--- src/rtl/package_settings_v2.sv ---
// Shared settings for the v2 shaping-filter datapath and its run controller.
package package_settings_v2;

  localparam int SIZE_FILTER_DATA = 14;
  localparam int FILT_W           = SIZE_FILTER_DATA + 3;

  localparam int CLEAR_CYCLES_DEFAULT  = 4;
  localparam int SETTLE_CYCLES_DEFAULT = 24;
  localparam int DEAD_CYCLES_DEFAULT   = 8;
  localparam int MAX_WIDTH_DEFAULT     = 64;

  typedef enum logic [2:0] {
    IDLE   = 3'd0,
    CLEAR  = 3'd1,
    SETTLE = 3'd2,
    ARMED  = 3'd3,
    RISING = 3'd4,
    HOLD   = 3'd5,
    DEAD   = 3'd6
  } ctrl_state_t;

endpackage

--- src/rtl/v2_peak_tracker.sv ---
// Threshold compare, pulse-maximum / timestamp capture and pulse width counter.
module v2_peak_tracker #(
  parameter int FILT_W    = package_settings_v2::FILT_W,
  parameter int TS_W      = 32,
  parameter int MAX_WIDTH = package_settings_v2::MAX_WIDTH_DEFAULT
) (
  input  logic                     clk,
  input  logic                     reset,
  input  logic                     arm,
  input  logic                     track,
  input  logic signed [FILT_W-1:0] threshold,
  input  logic signed [FILT_W-1:0] filter_data,
  input  logic [TS_W-1:0]          timestamp,
  output logic                     above,
  output logic                     timeout,
  output logic signed [FILT_W-1:0] peak_data,
  output logic [TS_W-1:0]          peak_time
);
  import package_settings_v2::*;

  localparam int WW = $clog2(MAX_WIDTH + 1);

  logic [WW-1:0] width;

  assign above   = filter_data > threshold;
  assign timeout = width == WW'(MAX_WIDTH);

  always_ff @(posedge clk or negedge reset) begin
    if (!reset) begin
      peak_data <= '0;
      peak_time <= '0;
      width     <= '0;
    end else if (arm && above) begin
      peak_data <= filter_data;
      peak_time <= timestamp;
      width     <= WW'(1);
    end else if (track) begin
      // A falling-edge sample that is also the new maximum still updates the peak.
      if (filter_data > peak_data)
        peak_data <= filter_data;
      if (above && !timeout)
        width <= width + WW'(1);
    end
  end

endmodule

--- src/rtl/v2_peak_ctrl.sv ---
// Run controller for the v2 trapezoidal filter: clear/settle sequencing,
// trigger arming, event handshake with dead time and lost-event counting.
module v2_peak_ctrl #(
  parameter int FILT_W        = package_settings_v2::FILT_W,
  parameter int TS_W          = 32,
  parameter int CLEAR_CYCLES  = package_settings_v2::CLEAR_CYCLES_DEFAULT,
  parameter int SETTLE_CYCLES = package_settings_v2::SETTLE_CYCLES_DEFAULT,
  parameter int DEAD_CYCLES   = package_settings_v2::DEAD_CYCLES_DEFAULT,
  parameter int MAX_WIDTH     = package_settings_v2::MAX_WIDTH_DEFAULT
) (
  input  logic                     clk,
  input  logic                     reset,
  input  logic                     start,
  input  logic                     stop,
  input  logic signed [FILT_W-1:0] threshold,
  input  logic signed [FILT_W-1:0] filter_data,
  output logic                     filter_rst_n,
  output logic signed [FILT_W-1:0] peak_data,
  output logic [TS_W-1:0]          peak_time,
  output logic                     peak_pileup,
  output logic                     peak_valid,
  input  logic                     peak_ready,
  output logic [15:0]              lost_cnt,
  output logic                     busy,
  output logic [2:0]               state_o
);
  import package_settings_v2::*;

  ctrl_state_t     state;
  logic [7:0]      cnt;
  logic [TS_W-1:0] timestamp;
  logic            filt_rst_q;
  logic            above_q;
  logic            above;
  logic            timeout;
  logic            crossing;
  logic            arm;
  logic            track;

  assign crossing     = above && !above_q;
  assign arm          = (state == ARMED) && !stop;
  assign track        = (state == RISING) && !stop;
  assign filter_rst_n = filt_rst_q & reset;
  assign busy         = state != IDLE;
  assign state_o      = state;

  v2_peak_tracker #(
    .FILT_W    (FILT_W),
    .TS_W      (TS_W),
    .MAX_WIDTH (MAX_WIDTH)
  ) u_tracker (
    .clk         (clk),
    .reset       (reset),
    .arm         (arm),
    .track       (track),
    .threshold   (threshold),
    .filter_data (filter_data),
    .timestamp   (timestamp),
    .above       (above),
    .timeout     (timeout),
    .peak_data   (peak_data),
    .peak_time   (peak_time)
  );

  always_ff @(posedge clk or negedge reset) begin
    if (!reset) begin
      state       <= IDLE;
      cnt         <= '0;
      timestamp   <= '0;
      filt_rst_q  <= 1'b0;
      above_q     <= 1'b0;
      peak_pileup <= 1'b0;
      peak_valid  <= 1'b0;
      lost_cnt    <= '0;
    end else begin
      timestamp <= timestamp + TS_W'(1);
      above_q   <= above;
      if (stop && state != IDLE) begin
        // Abort discards the pending event but keeps the captured peak registers.
        state      <= IDLE;
        cnt        <= '0;
        filt_rst_q <= 1'b0;
        peak_valid <= 1'b0;
      end else begin
        if ((state == HOLD || state == DEAD) && crossing && lost_cnt != 16'hFFFF)
          lost_cnt <= lost_cnt + 16'd1;
        case (state)
          IDLE: if (start && !stop) begin
            state <= CLEAR;
            cnt   <= '0;
          end
          CLEAR: if (cnt == 8'(CLEAR_CYCLES - 1)) begin
            state      <= SETTLE;
            cnt        <= '0;
            filt_rst_q <= 1'b1;
          end else
            cnt <= cnt + 8'd1;
          SETTLE: if (cnt == 8'(SETTLE_CYCLES - 1)) begin
            state <= ARMED;
            cnt   <= '0;
          end else
            cnt <= cnt + 8'd1;
          ARMED: if (above)
            state <= RISING;
          RISING: if (!above) begin
            state       <= HOLD;
            peak_pileup <= 1'b0;
            peak_valid  <= 1'b1;
          end else if (timeout) begin
            state       <= HOLD;
            peak_pileup <= 1'b1;
            peak_valid  <= 1'b1;
          end
          HOLD: if (peak_valid && peak_ready) begin
            state      <= DEAD;
            peak_valid <= 1'b0;
            cnt        <= '0;
          end
          DEAD: if (cnt != 8'(DEAD_CYCLES - 1))
            cnt <= cnt + 8'd1;
          else if (!above)
            state <= ARMED;
          default: state <= IDLE;
        endcase
      end
    end
  end

endmodule
--- config.mk ---
export PLATFORM = ihp-sg13g2
export DESIGN_NAME = v2_peak_ctrl
export DESIGN_NICKNAME = d
export VERILOG_FILES = /design/src/rtl/package_settings_v2.sv /design/src/rtl/v2_peak_tracker.sv /design/src/rtl/v2_peak_ctrl.sv
export SDC_FILE = /design/constraint.sdc
export NUM_CORES = 1
export LEC_CHECK = 0
export BUFFER_PORTS_ARGS = -buffer_cell sg13g2_buf_2
export CAP_MARGIN = 20
export CELL_PAD_IN_SITES_DETAIL_PLACEMENT = 1
export CELL_PAD_IN_SITES_GLOBAL_PLACEMENT = 2
export CORE_MARGIN = 35
export CORE_UTILIZATION = 39
export CTS_CLUSTER_SIZE = 4
export DETAILED_ROUTE_END_ITERATION = 8
export PLACE_DENSITY = 0.84
export SLEW_MARGIN = 25
export SYNTH_ARGS = -nofsm -noshare
export SYNTH_HDL_FRONTEND = slang
export SYNTH_SLANG_ARGS = --single-unit
--- constraint.sdc ---
create_clock -name clk -period 2.5 [get_ports clk]
set_clock_uncertainty 0.2 [all_clocks]
set_input_delay 0.125 -clock clk [delete_from_list [all_inputs] [get_ports clk]]
set_output_delay 0.125 -clock clk [all_outputs]
set_load 0.01 [all_outputs]
# Word-level counts from Yosys, hierarchy flattened
# Index checks and enable logic that the tools add are counted.
dict set report totals {
  wordCells 104
  in_bits 39
  out_inout_bits 72
  register_bits 119
}
dict set report op_classes {
  bitwise 2
  eq_ne 21
  magnitude_cmp 2
  n_reduce_logical 31
  n_addsub 4
  muxes 33
}
# op count
set ops {}
lappend ops {{two-way mux 17 bit} 3}
lappend ops {{two-way mux 8 bit} 6}
lappend ops {{case mux 8 bit (5 select lines)} 1}
lappend ops {{greater-than comparator 17 bit} 2}
lappend ops {{adder 32 x 1 -> 32 bit (second input constant)} 1}
lappend ops {{two-way mux 3 bit} 10}
lappend ops {{two-way mux 7 bit} 3}
lappend ops {{case mux 3 bit (7 select lines)} 1}
lappend ops {{adder 16 x 1 -> 16 bit (second input constant)} 1}
lappend ops {{inequality test 16 bit (second input constant)} 1}
lappend ops {{inequality test 3 bit (second input constant)} 5}
lappend ops {{logical AND 1 bit} 10}
lappend ops {{nonzero test 2 bit} 5}
lappend ops {{== test 3 bit (second input constant)} 3}
lappend ops {{inequality test 3 x 2 -> 1 bit (second input constant)} 3}
lappend ops {{adder 8 x 1 -> 8 bit (second input constant)} 1}
lappend ops {{== test 8 x 2 -> 1 bit (second input constant)} 1}
lappend ops {{== test 8 x 5 -> 1 bit (second input constant)} 1}
lappend ops {{two-way mux 1 bit} 8}
lappend ops {{inequality test 8 x 3 -> 1 bit (second input constant)} 1}
lappend ops {{AND reduction 2 bit} 4}
lappend ops {{AND reduction 8 bit} 1}
lappend ops {{adder 7 x 1 -> 7 bit (second input constant)} 1}
lappend ops {{== test 7 bit (second input constant)} 1}
lappend ops {{14 further kinds} 19}

# Depth between registers and ports, before layout
# Gate-level depths: netlist of the first run.
dict set report depth {
  depth_word 6
  depth_mapped 13
  mapped_depth_nobuf 10
}

# Cells and area by module
# Synthesis of the first run repeated with hierarchy kept, for this count alone.
dict set report unflattened {
  hier_cells 619
  hier_area_um2 11292.6
}
# mod cells_per_inst instances area_each_um2 seq_area_each_um2
set by_module_without_submodules {}
lappend by_module_without_submodules {v2_peak_ctrl 313 1 5680.8 3086.3}
lappend by_module_without_submodules {v2_peak_tracker 306 1 5611.8 2743.4}

# Least setup slack after synthesis of the first run
# No wires, ideal clock.
dict set report synth_timing {
  kind {input to register}
  start {input port filter_data[4]}
  end {register u_tracker.peak_data[7]}
  setup_time_ns 0.122
  setup_slack_ns 0.644
  n_path_buf 4
  required_time_ns 2.178
  arrival_ns 1.534
  stages 13
  path_cell_list {buf_8 > xor2_1 > or4_1 > nor4_2 > or3_1 > o21ai_1 > a221oi_1 > o21ai_1 > buf_4 > nand2_2 > buf_8 > buf_16 > mux2_1}
}
dict set report synth_via {
  elab_chain_len 4
  word_cells_on_any_way 7
  cone_classes {order compare: 2; mux: 1; reduce/logical: 4}
}
# item line_no
set synth_rtl {}
lappend synth_rtl {{start: declaration} v2_peak_ctrl.sv:16} ;# input logic signed [FILT_W-1:0] filter_data,
lappend synth_rtl {{greater-than comparator 17 bit} v2_peak_tracker.sv:25} ;# assign above = filter_data > threshold;
lappend synth_rtl {{logical AND 1 bit} v2_peak_tracker.sv:33} ;# end else if (arm && above) begin
lappend synth_rtl {{nonzero test 2 bit (no line)} n/a}
lappend synth_rtl {{AND reduction 2 bit (no line)} n/a}
lappend synth_rtl {{end signal: assignment} v2_peak_tracker.sv:34} ;# peak_data <= filter_data;
lappend synth_rtl {{end signal: assignment} v2_peak_tracker.sv:40} ;# peak_data <= filter_data;
lappend synth_rtl {{end: declaration} v2_peak_tracker.sv:16} ;# output logic signed [FILT_W-1:0] peak_data,
# Parallel ways exist; a longest one is shown, timed or not.
# A chain may end at the register's enable or synchronous reset.

# Worst setup path after layout of the first run
dict set report layout_timing {
  start {input port filter_data[3]}
  end {register u_tracker.peak_data[6]}
}
# The elaborated chain is that of the path after synthesis.

==> impl_results.md, run 1 <==
- GRT Util Overall: 0.0594
- Layout Utilization: 0.499
- Clock-pin slew on the worst setup and hold paths: ~0.020 ns
- VDD IR max: 4.31 mV
- WP data arrival: between 2 and 2.5 ns
- CP Class: in2reg
- Row cnt: 44
- Core area: 28300 µm²
- Detailed Route WL: 25500 µm
- Fillers: around 1800
- Setup TNS: 0 ns
- Yosys reg bits: 119
- Syn Inst Count: a little over 600
- Syn_area_per_cell: approximately 18 µm²
- Share of post-route cells with drive strength above 1: 0.219
- Max-fanout violation count: 1
- # diodes: 0
- Leakage power: 914 nW
- Root Driver: buf_8
- Number of DRC markers in iteration 0: 240
- Main area contributors after synthesis: dfrbpq_1 (52%), mux2_1 (7.4%), xor2_1 (4.4%)
- Most common cell after layout, fill and taps aside: dfrbpq_1
- Mapped Area: about 11000 µm²
- Die Ht: 240 µm
- Tap cells: 0
- Synth Warn #: 1
- Status: finished, violations left
- Worst min path class: in2reg
- Most frequent cells in the layout: dfrbpq_1 (119), buf_2 (113), inv_1 (54), o21ai_1 (54), mux2_1 (46)
- Pwr dens: 476 nW/µm²
- Initial antenna violation count: 0
- CTS tree: built
- Total of max-cap violations: 0
- Number of port buffers: 110
- TritonCTS Buffers: 49
- Total grt overflow: 0
- Final setup violating endpoints: 0
- Slew headroom: 0.842
- Die area: 57600 µm²
- Slew Viols, Final: 0
- Yosys cell types: 36
- I/O pin count: 111
- Clock Latency Late Sink: 0.37 ns
- Failing checks: max-fanout violations
- Cell area after layout: 14100 µm²
- Nets: 848
- RSZ-0062 raised after global routing: no
- Wire per inst: 31.3 µm
- Post-CTS Setup Repair Bufs: 0
- Pin count of the biggest net entering global routing: 17
- Main flop type after synthesis: dfrbpq_1
- Final Wtd Congestion: 0.518
- H-tree depth: 5
- First-pass GRT wire length: 39400 µm
- DR vias/cell: 6.13
- Initial Utilization: 0.399
- Critical-path maximum fanout: 8
- Setup ws final: 0.159 ns
- Vias: 5002
- Worst setup EP type: flop
- Post-synth top area cell: dfrbpq_1
- Syn nets: 659
- Sequential cell area: between 5000 and 6000 µm²
- Fin. Hold Viols: 0
- Post-synthesis sequential area ratio: 0.517
- Vias in the first global route: 5440
- Placement Setup Slack: approximately 0.20 ns
- Syn-to-layout area delta: 25.0%
- Pwr Total: 0.00671 W
- HPWL Detailed: 19700 µm
- Synth top area share: 0.517
- Dpl cell area: 12200 µm²
- WP data required: 2.54 ns
- Clk buf depth: 3
- Drt first pass iters: 4
- Routed Antenna Nets: 0
- Final Cycle Share: 0.936
- # clock sinks: 119
- Slew @ Worst Pin: 0.397 ns
- Area of the multi-input gates: roughly 4800 µm²
- # DRC: 0
- Crit path launch type: primary input
- Fmax: roughly 430 MHz
- Final Critical Period: 2.34 ns
- Die width: 240 µm
## stage by stage
| stage | cells | hold slack, ns |
|---|---|---|
| floorplan | 620 | 0.0220 |
| global placement | 737 | 0.0714 |
| detailed placement | 737 | 0.0736 |
| CTS | 816 | 0.0125 |
| global route | 816 | 0.0936 |
| finish | 816 | 0.0493 |
## area by class of cell
class	instances	share of cell area
flip-flops and latches	119	0.414
clock buffers	49	0.107
clock inverters	9	0.00348
inverters	46	0.0179
repair buffers	168	0.117
multi-input cells	425	0.341
## repair_timing
| action | 4_1_cts | 5_1_grt |
|---|---|---|
| hold buffers | 21 | 0 |
| hold endpoints to repair | 47 | 0 |
| resized for setup | 0 | 0 |
## worst max-delay path, stage by stage
cell,delay (ns)
dlygate4sd3_1,0.37
buf_2,0.11
xor2_1,0.11
or4_1,0.25
nor4_2,0.15
or3_1,0.13
o21ai_1,0.09
a221oi_1,0.27
o21ai_1,0.22
nand2_2,0.07
buf_1,0.25
mux2_1,0.23
## registers in the layout, summed over array words and instances, names as in the netlist
signal	count
timestamp	32
u_tracker.peak_time	32
u_tracker.peak_data	17
lost_cnt	16
cnt	8
u_tracker.width	7
state_o	3
above_q	1
filt_rst_q	1
peak_pileup	1
peak_valid	1
## where the power goes
part / total (W) / internal, W / switching [W]
logic: 0.000994 / 0.000460 / 0.000534
registers: 0.00305 / 0.00290 / 0.000154
clock network: 0.00267 / 0.00190 / 0.000761
total: 0.00671 / 0.00526 / 0.00145
## Yosys cell counts (11+ instances only)
master / instances
dfrbpq_1: 119
o21ai_1: 54
mux2_1: 46
inv_1: 45
nand2_1: 38
xor2_1: 34
xnor2_1: 33
nand2b_1: 32
nor2_1: 30
a21oi_1: 27
nand3_1: 25
buf_1: 14
nor2b_1: 11
## final timing paths
| kind | startpoint | endpoint | slack (ns) | depth (start not counted) |
|---|---|---|---|---|
| setup / recovery | filter_data[3] | u_tracker.peak_data[6] | 0.16 | 12 |
| hold / removal | start | state_o[1] | 0.05 | 6 |
| setup reg to reg | timestamp[1] | timestamp[29] | 0.42 | 9 |
| hold reg to reg | timestamp[4] | timestamp[4] | 0.08 | 1 |
| max in group asynchronous | reset | u_tracker.peak_time[2] | 1.17 | 5 |
| min in group asynchronous | reset | u_tracker.peak_time[24] | 0.32 | 3 |
## metal layers
metal   routed length [µm]  global-route usage  vias up
Metal5                   9                   0        -
Metal3               10400              0.0875       50
Metal4                 254                   0        3
Metal2               14900               0.157     2351
Metal1                   -                   -     2598
## cells by family after synthesis
group	after synthesis	synth area share
DFF	119	0.517
AOI/OAI and AO/OA	100	0.0864
muxes	46	0.0740
and+or+nand+nor	212	0.179
buffers and inverters	76	0.0573
xor gates and xnor gates	67	0.0863
(Power assumes the default switching activity.)
==> inputs of run 2 (changes only) <==
Settings changed: HOLD_SLACK_MARGIN set to 0.08.
==> run 2 against run 1 <==
The run still ends with max-fanout violations unresolved. Power is 0.36% higher. Combinational power barely moved. Via count about the same. Core utilization grew 0.17 points. Sequential cell count did not move.
==> impl_results.md, run 2 (same netlist as run 1, synthesis figures left out) <==
- # DRC: 0 (unchanged)
- Die area: 57600 µm² (unchanged)
- # clock sinks: 119 (unchanged)
- Fmax: 424 MHz (-0.85%)
- Nets: 851 (+0.35%)
- Clock Latency Late Sink: 0.37 ns (about the same)
- Share of post-route cells with drive strength above 1: 0.219 (-0.000804)
- Number of DRC markers in iteration 0: 287 (+20%)
- WP data arrival: 2.41 ns (+0.03 ns)
- Failing checks: max-fanout violations
- Layout Utilization: 0.500 (+0.00173)
- Routed Antenna Nets: 0 (unchanged)
- CP endpoint: u_tracker.peak_time[21]
- Total grt overflow: 0 (unchanged)
- Setup ws final: 0.140 ns (-0.0200 ns)
- Max-fanout violation count: 1 (unchanged)
- Setup TNS: 0 ns (unchanged)
- Tap cells: 0 (unchanged)
- Final Cycle Share: 0.944 (+0.00799)
- Crit path from: filter_data[3]
- Pwr dens: 476 nW/µm² (about the same)
- TritonCTS Buffers: 49 (unchanged)
- GRT Util Overall: 0.0596 (+0.000115)
- Final Wtd Congestion: 0.518 (unchanged)
- Crit path launch type: primary input
- Vias in the first global route: 5452 (+0.22%)
- Initial Utilization: 0.399 (unchanged)
- Reg2Reg Launch Point: timestamp[1]
- RSZ-0062 raised after global routing: no
- Drt first pass iters: 4 (unchanged)
- Cell count after placement: 737 (unchanged)
- Net Sw Frac: 0.216 (-0.000278)
- Critical-path maximum fanout: 8 (unchanged)
- Row cnt: 44 (unchanged)
- P_sw: 0.00145 W (+0.23%)
- Placement Setup Slack: 0.195 ns (unchanged)
- H-tree depth: 5 (unchanged)
- Final setup violating endpoints: 0 (unchanged)
- Fin. Hold Viols: 0 (unchanged)
- Slew @ Worst Pin: 0.394 ns (-0.00352 ns)
- Detailed Route WL: 25600 µm (+0.26%)
- CP Class: in2reg
- Most common cell after layout, fill and taps aside: dfrbpq_1
- Metal2 WL: 14900 µm (+0.26%)
- Clock share of power: 0.396 (about the same)
- Core area: 28300 µm² (unchanged)
- WHS Path Cells: 1 (-5)
- Fillers: 1824 (-0.22%)
- I/O pin count: 111 (unchanged)
- Initial antenna violation count: 0 (unchanged)
- Metal3 wire len: 10400 µm (+0.11%)
- Metal4 layer wire length in the routed design: 280 µm (+10%)
- Die width: 240 µm (unchanged)
- First-pass GRT wire length: 39500 µm (+0.20%)
- Cell Count, Final, Fillers Out: 819 (+0.37%)
- Slew Viols, Final: 0 (unchanged)
- WP data required: 2.55 ns (about the same)
- Post-CTS Resized: 0 (unchanged)
- Clock-pin slew on the worst setup and hold paths: 0.02 ns (about the same)
- Number of port buffers: 110 (unchanged)
- CTS tree: built
- Largest regs: timestamp (32), u_tracker.peak_time (32), u_tracker.peak_data (17)
- Flop2flop setup slack: 0.42 ns (about the same)
- Final Critical Period: 2.36 ns (+0.0200 ns)
- Root Driver: buf_8
- Pin count of the biggest net entering global routing: 17 (unchanged)
- HPWL Detailed: 19700 µm (unchanged)
- Leakage power: 912 nW (-0.17%)
- Clk buf depth: 3 (unchanged)
- Total of max-cap violations: 0 (unchanged)
- Slew headroom: 0.843 (+0.00140)
- Internal Power: 0.00528 W (+0.40%)
- Wire per inst: 31.2 µm (-0.11%)
- Die Ht: 240 µm (unchanged)
- Worst min path class: reg2reg
- Combinational share of power: 0.151 (+0.003)
- Vias: 5001 (-0.020%)
- Syn-to-layout area delta: 25.4%
- Seq pwr share: 0.453 (-0.002)
- RR Endpoint: timestamp[29]
- R2R depth: 9 (unchanged)
- Most frequent cells in the layout: dfrbpq_1 (119), buf_2 (113), inv_1 (54), o21ai_1 (54), mux2_1 (46)
- Status: finished, violations left
- DR vias/cell: 6.11 (-0.39%)
- Worst setup EP type: flop
- # diodes: 0 (unchanged)
- VDD IR max: 7.47 mV (+73%)
- Hold slack final: 0.0807 ns (+0.0314 ns)
run 2: changes by cell type in the layout (fill, tap and decap cells not counted), sizes merged:
cell,before,now
dlygate4sd3,21,24
run 2: routing by layer:
layer   vias to the layer above  share of wire  global-route usage
Metal1                     2603              -                   -
Metal2                     2345           0.58               0.158
Metal3                       53           0.41              0.0876
Metal4                        0          0.011                   0
Metal5                        -              0                   0
run 2: cell type report:
cell class | count | area [µm²] | share of cell area
Multi-Input combinational cell | 425 | 4800 | 0.339
Timing Repair Buffer | 171 | 1700 | 0.121
Clock inverter | 9 | 49.0 | 0.00347
Sequential cell | 119 | 5830 | 0.412
Inverter | 46 | 252 | 0.0178
Clock buffer | 49 | 1500 | 0.106
run 2: worst min path at each step:
stage / startpoint / endpoint / slack [ns]
floorplan: reset / above_q / 0.02
global placement: timestamp[4] / timestamp[4] / 0.07
detailed placement: timestamp[4] / timestamp[4] / 0.07
CTS: timestamp[4] / timestamp[4] / 0.08
global route: timestamp[4] / timestamp[4] / 0.09
finish: timestamp[4] / timestamp[4] / 0.08
run 2: timing repair:
action / in CTS / in global routing
setup endpoints to repair: 0 / 0
setup buffers: 0 / 0
hold endpoints to repair: 55 / 0
hold buffers: 24 / 0
run 2: power by group through the flow:
stage	sequential [W]	combinational (W)	clock, W
after floorplan	0.00307	0.000569	0
after global placement	0.00306	0.000961	0
after detailed placement	0.00307	0.000977	0
after CTS	0.00305	0.00103	0.00271
after global routing	0.00307	0.00112	0.00282
final	0.00305	0.00102	0.00267
run 2: through the flow:
step                power (W)  area (µm²)
global placement      0.00402       12200
finish                0.00674       14100
global route          0.00702       14100
CTS                   0.00679       14100
detailed placement    0.00405       12200
floorplan             0.00364       11300
run 2: critical path: stages:
cell           delay (ns)
dlygate4sd3_1        0.37
buf_2                0.11
xor2_1               0.11
or4_1                0.25
nor4_2               0.15
or3_1                0.13
o21ai_1              0.09
a221oi_1             0.28
o21ai_1              0.24
buf_2                0.18
buf_1                0.20
mux2_1               0.18
